`src/rtl/ls_unit_pkg.sv`:
```
// Shared widths, opcode encodings, bus idle values and FSM state type for
// the load/store execution unit.
package ls_unit_pkg;

  localparam int DATA_W = 32;
  localparam int TAG_W  = 5;
  localparam int OP_W   = 5;
  localparam int ADDR_W = 32;

  // Idle values driven on the LS CDB when nothing is being broadcast
  localparam logic [TAG_W-1:0]  TAG_FREE  = '0;
  localparam logic [DATA_W-1:0] DATA_FREE = '0;

  // Memory op encodings issued by the LS buffer
  localparam logic [OP_W-1:0] OP_LB  = 5'd1;
  localparam logic [OP_W-1:0] OP_LH  = 5'd2;
  localparam logic [OP_W-1:0] OP_LW  = 5'd3;
  localparam logic [OP_W-1:0] OP_LBU = 5'd4;
  localparam logic [OP_W-1:0] OP_LHU = 5'd5;
  localparam logic [OP_W-1:0] OP_SB  = 5'd6;
  localparam logic [OP_W-1:0] OP_SH  = 5'd7;
  localparam logic [OP_W-1:0] OP_SW  = 5'd8;

  // Access size encoding on memSize
  localparam logic [1:0] MEM_SIZE_BYTE = 2'd0;
  localparam logic [1:0] MEM_SIZE_HALF = 2'd1;
  localparam logic [1:0] MEM_SIZE_WORD = 2'd2;

  typedef enum logic [1:0] {
    IDLE = 2'd0,
    MEM  = 2'd1,
    RESP = 2'd2
  } ls_state_t;

endpackage

```
`src/rtl/ls_extend.sv`:
```
// Opcode decoder for the LS unit: gives access size, validity and direction,
// and shapes a 32b word. For loads the word is the sign/zero-extended read
// data; for stores it is the store data with unused upper bytes zeroed.
module ls_extend
  import ls_unit_pkg::*;
(
  input  logic [OP_W-1:0]   op,
  input  logic [DATA_W-1:0] raw,
  output logic [DATA_W-1:0] ext_data,
  output logic [1:0]        mem_size,
  output logic              is_valid,
  output logic              is_load
);

  // Decode the opcode and shape the data word to its access size
  always_comb begin
    ext_data = '0;
    mem_size = MEM_SIZE_BYTE;
    is_valid = 1'b0;
    is_load  = 1'b0;
    case (op)
      OP_LB: begin
        ext_data = {{24{raw[7]}}, raw[7:0]};
        mem_size = MEM_SIZE_BYTE;
        is_valid = 1'b1;
        is_load  = 1'b1;
      end
      OP_LBU: begin
        ext_data = {24'd0, raw[7:0]};
        mem_size = MEM_SIZE_BYTE;
        is_valid = 1'b1;
        is_load  = 1'b1;
      end
      OP_LH: begin
        ext_data = {{16{raw[15]}}, raw[15:0]};
        mem_size = MEM_SIZE_HALF;
        is_valid = 1'b1;
        is_load  = 1'b1;
      end
      OP_LHU: begin
        ext_data = {16'd0, raw[15:0]};
        mem_size = MEM_SIZE_HALF;
        is_valid = 1'b1;
        is_load  = 1'b1;
      end
      OP_LW: begin
        ext_data = raw;
        mem_size = MEM_SIZE_WORD;
        is_valid = 1'b1;
        is_load  = 1'b1;
      end
      OP_SB: begin
        ext_data = {24'd0, raw[7:0]};
        mem_size = MEM_SIZE_BYTE;
        is_valid = 1'b1;
      end
      OP_SH: begin
        ext_data = {16'd0, raw[15:0]};
        mem_size = MEM_SIZE_HALF;
        is_valid = 1'b1;
      end
      OP_SW: begin
        ext_data = raw;
        mem_size = MEM_SIZE_WORD;
        is_valid = 1'b1;
      end
      default: begin
        ext_data = '0;
      end
    endcase
  end

endmodule

```
`src/rtl/ls_unit.sv`:
```
// Load/store execution unit: takes one op per grant from the LS buffer,
// issues a single outstanding memory request, extends load data and
// broadcasts the result on the LS CDB with a one-cycle LSdone pulse.
module ls_unit
  import ls_unit_pkg::*;
(
  input  logic              clk,
  input  logic              rst,
  input  logic              LSworkEn,
  input  logic [DATA_W-1:0] operandO,
  input  logic [DATA_W-1:0] operandT,
  input  logic [DATA_W-1:0] imm,
  input  logic [TAG_W-1:0]  wrtTag,
  input  logic [OP_W-1:0]   opCode,
  output logic              LSreadEn,
  output logic              LSdone,
  output logic              enLSwrt,
  output logic [TAG_W-1:0]  LStag,
  output logic [DATA_W-1:0] LSdata,
  output logic              memEn,
  output logic              memWr,
  output logic [ADDR_W-1:0] memAddr,
  output logic [1:0]        memSize,
  output logic [DATA_W-1:0] memWdata,
  input  logic              memDone,
  input  logic [DATA_W-1:0] memRdata
);

  ls_state_t state, state_next;

  logic [OP_W-1:0]   op_q;
  logic [TAG_W-1:0]  tag_q;

  logic [OP_W-1:0]   dec_op;
  logic [DATA_W-1:0] dec_raw;
  logic [DATA_W-1:0] dec_data;
  logic [1:0]        dec_size;
  logic              dec_valid;
  logic              dec_load;

  // One decoder serves both phases: in IDLE it shapes the incoming op's
  // store data, afterwards it extends the read data of the latched op.
  assign dec_op  = (state == IDLE) ? opCode   : op_q;
  assign dec_raw = (state == IDLE) ? operandT : memRdata;

  ls_extend u_extend (
    .op       (dec_op),
    .raw      (dec_raw),
    .ext_data (dec_data),
    .mem_size (dec_size),
    .is_valid (dec_valid),
    .is_load  (dec_load)
  );

  // Refuse a grant in the same cycle one is being accepted
  assign LSreadEn = (state == IDLE) & ~LSworkEn;

  // State register
  always_ff @(posedge clk) begin
    if (rst) state <= IDLE;
    else     state <= state_next;
  end

  // Next-state: invalid opcodes skip memory and respond immediately
  always_comb begin
    state_next = state;
    case (state)
      IDLE: if (LSworkEn) state_next = dec_valid ? MEM : RESP;
      MEM:  if (memDone)  state_next = RESP;
      RESP: state_next = IDLE;
      default: state_next = IDLE;
    endcase
  end

  // Registered memory request, latched op and CDB/done outputs
  always_ff @(posedge clk) begin
    if (rst) begin
      op_q     <= '0;
      tag_q    <= TAG_FREE;
      LSdone   <= 1'b0;
      enLSwrt  <= 1'b0;
      LStag    <= TAG_FREE;
      LSdata   <= DATA_FREE;
      memEn    <= 1'b0;
      memWr    <= 1'b0;
      memAddr  <= '0;
      memSize  <= MEM_SIZE_BYTE;
      memWdata <= '0;
    end else begin
      case (state)
        IDLE: begin
          LSdone  <= 1'b0;
          enLSwrt <= 1'b0;
          LStag   <= TAG_FREE;
          LSdata  <= DATA_FREE;
          if (LSworkEn) begin
            op_q  <= opCode;
            tag_q <= wrtTag;
            if (dec_valid) begin
              memEn    <= 1'b1;
              memWr    <= ~dec_load;
              memAddr  <= operandO + imm;
              memSize  <= dec_size;
              memWdata <= dec_load ? '0 : dec_data;
            end else begin
              LSdone <= 1'b1;
            end
          end
        end
        MEM: begin
          if (memDone) begin
            memEn  <= 1'b0;
            LSdone <= 1'b1;
            if (dec_load && (tag_q != TAG_FREE)) begin
              enLSwrt <= 1'b1;
              LStag   <= tag_q;
              LSdata  <= dec_data;
            end
          end
        end
        RESP: begin
          LSdone  <= 1'b0;
          enLSwrt <= 1'b0;
          LStag   <= TAG_FREE;
          LSdata  <= DATA_FREE;
        end
        default: begin
          memEn  <= 1'b0;
          LSdone <= 1'b0;
        end
      endcase
    end
  end

endmodule
```
`config.mk`:
```
export PLATFORM = asap7
export DESIGN_NAME = ls_unit
export DESIGN_NICKNAME = d
export VERILOG_FILES = /design/src/rtl/ls_unit_pkg.sv /design/src/rtl/ls_extend.sv /design/src/rtl/ls_unit.sv
export SDC_FILE = /design/constraint.sdc
export NUM_CORES = 1
export LEC_CHECK = 0
export BUFFER_PORTS_ARGS = -buffer_cell BUFx2_ASAP7_75t_R
export CORE_ASPECT_RATIO = 1.75
export CORE_MARGIN = 1
export CORE_UTILIZATION = 27
export CORNER = TC
export CTS_BUF_LIST = BUFx4_ASAP7_75t_R
export DETAILED_ROUTE_END_ITERATION = 6
export GPL_TIMING_DRIVEN = 0
export PLACE_DENSITY = 0.47
export SYNTH_ARGS = -nofsm -noshare
export SYNTH_HDL_FRONTEND = slang
export SYNTH_SLANG_ARGS = --single-unit
export TNS_END_PERCENT = 10
```
`constraint.sdc`:
```
# times in ps, capacitances in fF
create_clock -name clk -period 305 [get_ports clk]
set_input_delay 15.25 -clock clk [delete_from_list [all_inputs] [get_ports clk]]
set_output_delay 15.25 -clock clk [all_outputs]
set_load 5 [all_outputs]
```
==> results.sh, run 1 <==
export IMPL_crit_arrival_ps=426
export IMPL_dr_wl_m3_mm=2.124
export IMPL_setup_violations=108
export IMPL_seq_area_frac_synth_pct=27.61
export IMPL_startpoint_type="register"
export IMPL_leakagePower_nw=152.3
export IMPL_wl_per_cell_um=2.490
export IMPL_power_density_nw_per_um2=11400
export IMPL_path_clk_slew_ps=25
export IMPL_dieArea_um2=559.2
export IMPL_cts_htree_levels=4
export IMPL_ir_drop_v=0.004944
export IMPL_nets=1508
export IMPL_fin_area_um2=161.1
export IMPL_synth_fa_ha_area_share_pct=2.668
export IMPL_synth_main_ff_cell="DFFHQNx1"
export IMPL_rsz0062_at_grt="true"
export IMPL_fin_cells=1587
export IMPL_vias=10440
export IMPL_clk_path_buf_depth=2
export IMPL_hold_violations=0
export IMPL_die_height_um=30.54
export IMPL_synthCells=1017
export IMPL_gp_congestion=0.5481
export IMPL_grt_first_pass_wirelength_mm=5.806
export IMPL_cts_inserted_buffers=17
export IMPL_io_buffers=246
export IMPL_synthesis_area_um2=125.7
export IMPL_total_power_mw=1.837
export IMPL_critPathRequiredTime_ps=368
export IMPL_grt_ovfl_total=0
export IMPL_ys_warn_count=1
export IMPL_cp_end_kind="register"
export IMPL_drt_pre_antenna_iters=4
export IMPL_hpwl_mm=3.220
export IMPL_post_route_util_pct=34.96
export IMPL_place_area_um2=149.8
export IMPL_violations="setup timing"
export IMPL_synth_comb_area_leader="compound AO/OA/AOI/OAI gates"
export IMPL_drive_gt1_share_pct=57.30
export IMPL_seq_power_share_pct=30.8
export IMPL_clk_latency_ps=76
export IMPL_tns_ps=-4972
export IMPL_syn_to_final_growth_pct=28.18
export IMPL_grt_util_all_layers_pct=8.421
export IMPL_grt_max_degree=17
export IMPL_netSwitchingFraction_pct=39.39
export IMPL_cts_tree="built"
export IMPL_worst_path_max_fanout=7
export IMPL_slew_headroom_pct=71.47
export IMPL_ys_types=43
export IMPL_wl_m4_um=267
export IMPL_grt_pass1_vias=10050
export IMPL_placed_cells=1473
export IMPL_setup_slack_ps=-57.90
export IMPL_drt_m2_wl_mm=1.448
export IMPL_initial_core_util_pct=27.28
export IMPL_combPwrFrac_pct=52.4
export IMPL_synth_simple_area_share_pct=21.34
export IMPL_synth_xor_area_share_pct=7.018
export IMPL_switching_power_mw=0.7238
export IMPL_rows=105
export IMPL_synthArstFlopShare_pct=0
export IMPL_diodes=0
export IMPL_cts_root_buf="BUFx4"
export IMPL_fin_crit_ps=362.9
export IMPL_worst_pin_slew_ps=91.29
export IMPL_period_share_pct=119.0
export IMPL_p_clk_share_pct=16.8
export IMPL_ys_seq_elements=119
export IMPL_intPower_mw=1.113
export IMPL_synth_nets=1160
export IMPL_route_antenna_remaining_nets=0
export IMPL_drc=0
export IMPL_fin_skew_ps=4.725
export IMPL_detailedRoute_firstIterationViolations=153
export IMPL_drv_slew=0
export IMPL_avgSynthCellArea_um2=0.1236
export IMPL_crit_type="register to register"
export IMPL_cts_sinks=119
export IMPL_fp_dieW_um=18.31
export IMPL_vias_per_cell=6.581
export IMPL_hp_class="primary input to register"
export IMPL_fmax_ghz=2.756
export IMPL_ios=250
export IMPL_drv_cap=0
export IMPL_status="complete, but fails checks"
export IMPL_finalWirelength_mm=3.951
export IMPL_fp_coreArea_um2=460.8
export IMPL_synth_compound_area_share_pct=32.43
==> worst max-delay path, stage by stage (launching register included) <==
cell and delay (ps):
DFFHQNx1 67, NAND2x2 27, BUFx6f 27, BUFx12f 20, NAND2x2 9, AO222x2 44, AND5x2 37, OA21x2 29
BUFx6f 24, BUFx12f 22, OAI22x1 14, AND2x2 23
==> kinds of logic (layout without fill, tap and decap cells) <==
logic type,Yosys count,in the layout
compound gates,338,338
xor+xnor,55,55
fa+ha+maj,25,25
buf+inv,188,548
flops,119,119
simple gates,292,292
==> placed cells by master, fill, tap and decap left out, types with 16 or more instances in the layout <==
cell type  instances
BUFx2            337
INVx1            129
DFFHQNx1         119
AND2x2           114
OA21x2            86
AO21x1            80
AND3x1            59
OAI22x1           40
XOR2x2            37
OA211x2           37
NAND2x1           34
MAJx2             24
NOR2x1            23
BUFx6f            20
BUFx4             20
AOI21x1           19
XNOR2x2           18
BUFx3             18
AND4x1            17
AOI22x1           17
OR2x2             16
==> registers in the layout, summed over array words and instances (netlist names) <==
signal,cells
memEn,1
memSize,2
memWdata,32
LSdone,1
LStag,5
tag_q,5
LSdata,32
memWr,1
enLSwrt,1
op_q,5
state,2
memAddr,32
==> power by group through the flow <==
stage                     Clock [mW]  Combinational, mW  Sequential (mW)
after floorplan                    0              0.683            0.581
after global placement             0              0.871            0.585
after detailed placement           0              0.871            0.585
after CTS                      0.316              0.959            0.565
after global routing           0.333               1.01            0.567
final                          0.309              0.963            0.565
==> path summary, 6_finish.rpt <==
kind	cells after the start	endpoint	slack, ps	from
min	5	memAddr[14]$_SDFFE_PP0P_	5	rst
max	11	LStag[2]$_SDFFE_PP0P_	-58	state[1]$_SDFFE_PP0P_
min reg2reg	2	memAddr[25]$_SDFFE_PP0P_	66	memAddr[25]$_SDFFE_PP0P_
max reg2reg	11	LStag[2]$_SDFFE_PP0P_	-58	state[1]$_SDFFE_PP0P_
==> cell type report <==
| type | instances | area [um2] |
|---|---|---|
| Fill cell | 2422 | 299.7 |
| Clock buffer | 20 | 2.041 |
| Timing Repair Buffer | 330 | 25.14 |
| Inverter | 129 | 5.642 |
| Clock inverter | 11 | 0.7582 |
| Sequential cell | 119 | 34.70 |
| Buffer | 58 | 6.605 |
| Tap cell | 210 | 6.124 |
| Multi-Input combinational cell | 710 | 80.10 |
==> stage by stage <==
stage                     hold WS (ps)  setup WS (ps)
after CTS                       0.1061         -54.07
after detailed placement         54.20         -86.62
after global routing            0.2410         -66.63
after global placement           53.74         -82.19
final                            4.751         -57.90
after floorplan                  24.48         -40.02
==> routing by layer <==
metal | up-vias | GRT usage (%)
M5 | 4 | 2.233
M6 | 0 | 0
M4 | 89 | 2.662
M1 | 4221 | -
M3 | 454 | 19.32
M2 | 5676 | 16.20
M7 | - | 0
==> synth_stat cells (all sizes together), types with 19 or more instances <==
master	count	area, um2
INV	129	5.642
NAND2	40	3.616
DFFHQN	119	34.70
OA211	37	4.316
OA21	86	8.777
AO21	81	7.100
BUF	59	5.584
NOR2	24	2.100
AND3	61	5.336
XOR2	37	5.934
MAJ	24	3.149
AOI21	19	2.216
OAI22	40	5.832
AND2	115	10.12
==> what timing repair did <==
action / 4_1_cts / 5_1_grt
pin swaps: 7 / 12
cloned: 6 / 1
hold buffers: 50 / 11
setup buffers: 15 / 1
hold endpoints to repair: 50 / 11
resized for setup: 43 / 11
setup endpoints to repair: 108 / 108
Note: power is estimated with default switching activity, not from simulation.
==> run 2: changes to the inputs <==
GPL_TIMING_DRIVEN = 1   (was 0)
==> run 2 against run 1 <==
The run still ends with setup timing unresolved. First-iteration DRC count is 20% higher. Flip-flop and latch count unchanged. Die area unchanged. Maximum frequency is 4.0% higher. Worst setup slack gained 14 ps. Global-route usage fell by 0.44 points. Non-clock buffer count up 45. Utilization is 0.89 points higher. Largest cell class unchanged.
==> results.sh, run 2 (synthesized netlist as in run 1, its figures left out) <==
export IMPL_ios=250
export IMPL_gp_congestion=0.5532
export IMPL_cp_end_kind="register"
export IMPL_io_buffers=249
export IMPL_slowest_stage="DFFHQNx1"
export IMPL_cts_root_buf="BUFx4"
export IMPL_placed_cells=1530
export IMPL_rsz0062_at_grt="true"
export IMPL_ir_drop_v=0.004963
export IMPL_cts_htree_levels=4
export IMPL_syn_to_final_growth_pct=31.45
export IMPL_drv_slew=0
export IMPL_multi_input_area_um2=80.19
export IMPL_status="complete, but fails checks"
export IMPL_wl_per_cell_um=2.276
export IMPL_vias_per_cell=6.485
export IMPL_hpwl_mm=3.005
export IMPL_fin_cells=1632
export IMPL_fp_dieW_um=18.31
export IMPL_diodes=0
export IMPL_hold_violations=0
export IMPL_dieArea_um2=559.2
export IMPL_power_density_nw_per_um2=11140
export IMPL_grt_first_pass_wirelength_mm=5.593
export IMPL_leakagePower_nw=158.8
export IMPL_setup_slack_ps=-43.93
export IMPL_crit_arrival_ps=412
export IMPL_nets=1553
export IMPL_cp_cell_sequence="AND2x2 > OR4x1 > AO222x2 > OA21x2 > AO21x2 > BUFx6f > NAND2x1 > OA211x2"
export IMPL_layout_commonest_cell="BUFx2"
export IMPL_hp_class="primary input to register"
export IMPL_path_clk_slew_ps=23
export IMPL_grt_ovfl_total=0
export IMPL_cts_tree="built"
export IMPL_slew_headroom_pct=75.22
export IMPL_worst_pin_slew_ps=79.28
export IMPL_fp_coreArea_um2=460.8
export IMPL_drc=0
export IMPL_grt_max_degree=65
export IMPL_fillers=2330
export IMPL_register_area_um2=34.70
export IMPL_worst_path_max_fanout=8
export IMPL_grt_busiest_layer="M3"
export IMPL_crit_path_max_incr_delay_ps=69
export IMPL_finalWirelength_mm=3.715
export IMPL_clk_path_buf_depth=2
export IMPL_grt_util_all_layers_pct=7.984
export IMPL_setup_violations=107
export IMPL_clk_latency_ps=75
export IMPL_die_height_um=30.54
export IMPL_crit_type="register to register"
export IMPL_detailedRoute_firstIterationViolations=184
export IMPL_m2_usage_pct=15.75
export IMPL_place_area_um2=156.3
export IMPL_m4_usage_pct=2.882
export IMPL_vias=10580
export IMPL_period_share_pct=114.4
export IMPL_fmax_ghz=2.866
export IMPL_critPathRequiredTime_ps=368
export IMPL_fin_skew_ps=4.715
export IMPL_holdWs_ps=6.073
export IMPL_gr_usage_m3_pct=17.56
export IMPL_largest_registers="LSdata x32, memAddr x32, memWdata x32"
export IMPL_drive_gt1_share_pct=58.65
export IMPL_layout_common_cells="BUFx2 (311), INVx1 (128), DFFHQNx1 (119)"
export IMPL_fin_crit_ps=348.9
export IMPL_drt_pre_antenna_iters=4
export IMPL_fin_area_um2=165.2
export IMPL_drv_cap=0
export IMPL_cts_inserted_buffers=17
export IMPL_violations="setup timing"
export IMPL_tns_ps=-3868
export IMPL_cts_sinks=119
export IMPL_rows=105
export IMPL_startpoint_type="register"
export IMPL_grt_pass1_vias=10030
export IMPL_initial_core_util_pct=27.28
export IMPL_route_antenna_remaining_nets=0
## run 2: per-stage QoR
step	power, mW	worst slack [ps]	utilization (%)
after CTS	1.852	-45.21	35.68
after floorplan	1.264	-40.02	-
after detailed placement	1.510	-44.78	33.92
after global placement	1.512	-41.91	33.92
final	1.841	-43.93	35.86
after global routing	1.914	-53.79	35.86
## run 2: final timing paths
kind | slack (ps) | start | cells after the start | endpoint
setup / recovery | -44 | state[1]$_SDFFE_PP0P_ | 8 | memAddr[9]$_SDFFE_PP0P_
hold / removal | 6 | imm[25] | 4 | memAddr[25]$_SDFFE_PP0P_
setup reg to reg | -44 | state[1]$_SDFFE_PP0P_ | 8 | memAddr[9]$_SDFFE_PP0P_
hold reg to reg | 66 | memWdata[7]$_SDFFE_PP0P_ | 3 | memWdata[7]$_SDFFE_PP0P_
## run 2: metal layers
layer	vias up	part of all wire (%)	routed length (um)
M4	96	7.7	287
M3	468	53	1955
M7	-	0	0
M5	0	3.2	118
M2	5708	36	1354
M1	4311	-	-
M6	0	0	0
## run 2: timing repair
| item | in CTS | in global routing |
|---|---|---|
| pin swaps | 24 | 15 |
| gates resized for setup | 15 | 8 |
| setup buffers | 2 | 2 |
| endpoints found under the setup margin | 108 | 109 |
| cloned | 5 | 1 |
| hold endpoints to repair | 56 | 4 |
| hold buffers | 57 | 4 |
## run 2: critical path, delay by kind of cell, from the launching register on
kind,cells,cell delay [ps]
AOI/OAI and AO/OA,4,142
and+or+nand+nor,3,87
DFF,1,69
buffers and inverters,1,31
## run 2: cell type report
cell class                 instances  area share, %
clock inverter                    11         0.4677
timing repair buffer             433          21.63
clock buffer                      20          1.235
inverter                         129          3.424
multi-input combinational        710          48.53
sequential                       119          21.00
tap                              210          3.706
## run 2: power by group
group,internal [mW],leakage (nW),switching [mW]
Combinational,0.457,129,0.511
Sequential,0.540,26.3,0.0226
Clock,0.129,3.18,0.181
==> run 3: changes to the inputs <==
CORE_MARGIN = 2   (was 1)
==> run 3 against run 2 <==
The flow still finishes with violations (setup timing). Register-to-register slack worse by 4 ps. Utilization increased by 0.22 points. Clock power is 6% higher. Non-clock buffer count rose by 5. Via count rose by 0.66%. Maximum frequency fell by 1.1%.
==> results.sh, run 3 (synthesized netlist as in run 1, its figures left out) <==
export IMPL_status="complete, but fails checks"
export IMPL_violations="setup timing"
export IMPL_fmax_ghz=2.835
export IMPL_die_height_um=32.54
export IMPL_worst_path_max_fanout=21
export IMPL_period_share_pct=115.6
export IMPL_rows=105
export IMPL_critPathRequiredTime_ps=378
export IMPL_grt_first_pass_wirelength_mm=5.849
export IMPL_fp_coreArea_um2=460.8
export IMPL_slew_headroom_pct=68.24
export IMPL_fin_crit_ps=352.7
export IMPL_place_area_um2=156.2
export IMPL_cts_tree="built"
export IMPL_fin_cells=1638
export IMPL_vias=10650
export IMPL_grt_util_all_layers_pct=7.057
export IMPL_setup_violations=106
export IMPL_post_route_util_pct=36.07
export IMPL_nets=1558
export IMPL_hp_class="primary input to register"
export IMPL_cts_root_buf="BUFx4"
export IMPL_wl_per_cell_um=2.411
export IMPL_gp_congestion=0.5276
export IMPL_layout_commonest_cell="BUFx2"
export IMPL_layout_common_cells="BUFx2 (316), INVx1 (128), DFFHQNx1 (119)"
export IMPL_grt_max_degree=73
export IMPL_crit_arrival_ps=425
export IMPL_fp_dieW_um=20.31
export IMPL_vias_per_cell=6.504
export IMPL_largest_registers="LSdata x32, memAddr x32, memWdata x32"
export IMPL_ios=250
export IMPL_route_antenna_remaining_nets=0
export IMPL_drt_pre_antenna_iters=4
export IMPL_cts_inserted_buffers=17
export IMPL_cp_end_kind="register"
export IMPL_cts_htree_levels=4
export IMPL_path_clk_slew_ps=27
export IMPL_diodes=0
export IMPL_drc=0
export IMPL_power_density_nw_per_um2=11280
export IMPL_leakagePower_nw=160.1
export IMPL_finalWirelength_mm=3.950
export IMPL_holdWs_ps=6.068
export IMPL_dieArea_um2=660.9
export IMPL_crit_type="register to register"
export IMPL_clk_latency_ps=77
export IMPL_drive_gt1_share_pct=58.61
export IMPL_detailedRoute_firstIterationViolations=203
export IMPL_setup_slack_ps=-47.70
export IMPL_rsz0062_at_grt="true"
export IMPL_ir_drop_v=0.005493
export IMPL_fin_skew_ps=5.565
export IMPL_total_power_mw=1.875
export IMPL_syn_to_final_growth_pct=32.24
export IMPL_fin_area_um2=166.2
export IMPL_worst_pin_slew_ps=101.6
export IMPL_grt_pass1_vias=10080
export IMPL_hold_violations=0
export IMPL_io_buffers=249
export IMPL_startpoint_type="register"
export IMPL_grt_ovfl_total=0
export IMPL_initial_core_util_pct=27.28
export IMPL_clk_path_buf_depth=2
export IMPL_cts_sinks=119
export IMPL_hpwl_mm=3.246
export IMPL_drv_cap=0
export IMPL_drv_slew=0
export IMPL_placed_cells=1530
run 3: cell types whose count changed in the layout (fill, tap and decap cells not counted), sizes merged:
cell	before	now
CKINVDC	0	1
INV	140	143
BUF	453	455
run 3: area by class of cell:
type,count,area (um2)
well taps,210,6.124
repair buffers,438,36.48
inverters,129,5.657
flip-flops and latches,119,34.70
clock buffers,17,1.735
clock inverters,15,1.487
fillers,2395,294.6
multi-input cells,710,80.03
run 3: per-stage QoR:
stage,TNS (ps),setup slack (ps)
after floorplan,-3331,-40.02
after global placement,-3773,-44.35
after detailed placement,-3999,-47.66
after CTS,-3800,-44.61
after global routing,-4706,-56.44
final,-3665,-47.70
run 3: metal layers:
layer	track usage [%]	routed length (um)	vias to the layer above
M7	0	0	-
M6	0	0	0
M5	2.007	124	0
M4	2.727	341	77
M3	14.85	1960	484
M2	14.54	1523	5770
M1	-	-	4322
run 3: power breakdown:
part | internal (mW) | total (mW) | switching (mW)
registers | 0.540 | 0.561 | 0.0218
logic | 0.472 | 0.985 | 0.513
clock network | 0.122 | 0.328 | 0.206
run 3: path summary, 6_finish.rpt:
path                            slack (ps)  depth (start not counted)                      from                   endpoint
worst max-delay path                   -48                         10     state[0]$_SDFFE_PP0P_  memWdata[29]$_SDFFE_PP0P_
worst min-delay path                     6                          4                       rst         memWr$_SDFFE_PP0P_
worst max register to register         -48                         10     state[0]$_SDFFE_PP0P_  memWdata[29]$_SDFFE_PP0P_
worst min register to register          66                          3  memWdata[7]$_SDFFE_PP0P_   memWdata[7]$_SDFFE_PP0P_
run 3: timing repair:
item | 4_1_cts | 5_1_grt
setup buffers | 2 | 5
hold endpoints to repair | 67 | 1
pin swaps | 26 | 19
hold buffers | 67 | 1
gates cloned | 0 | 1
setup endpoints to repair | 106 | 110
resized for setup | 9 | 12
run 3: critical path: stages, from the launching register on:
cell and delay (ps):
DFFHQNx1 64, BUFx3 27, AND2x4 20, OR4x1 36
AO222x2 47, OAI21x1 13, OA21x2 38, BUFx12f 24
BUFx12f 28, OAI22x1 10, AND2x2 21
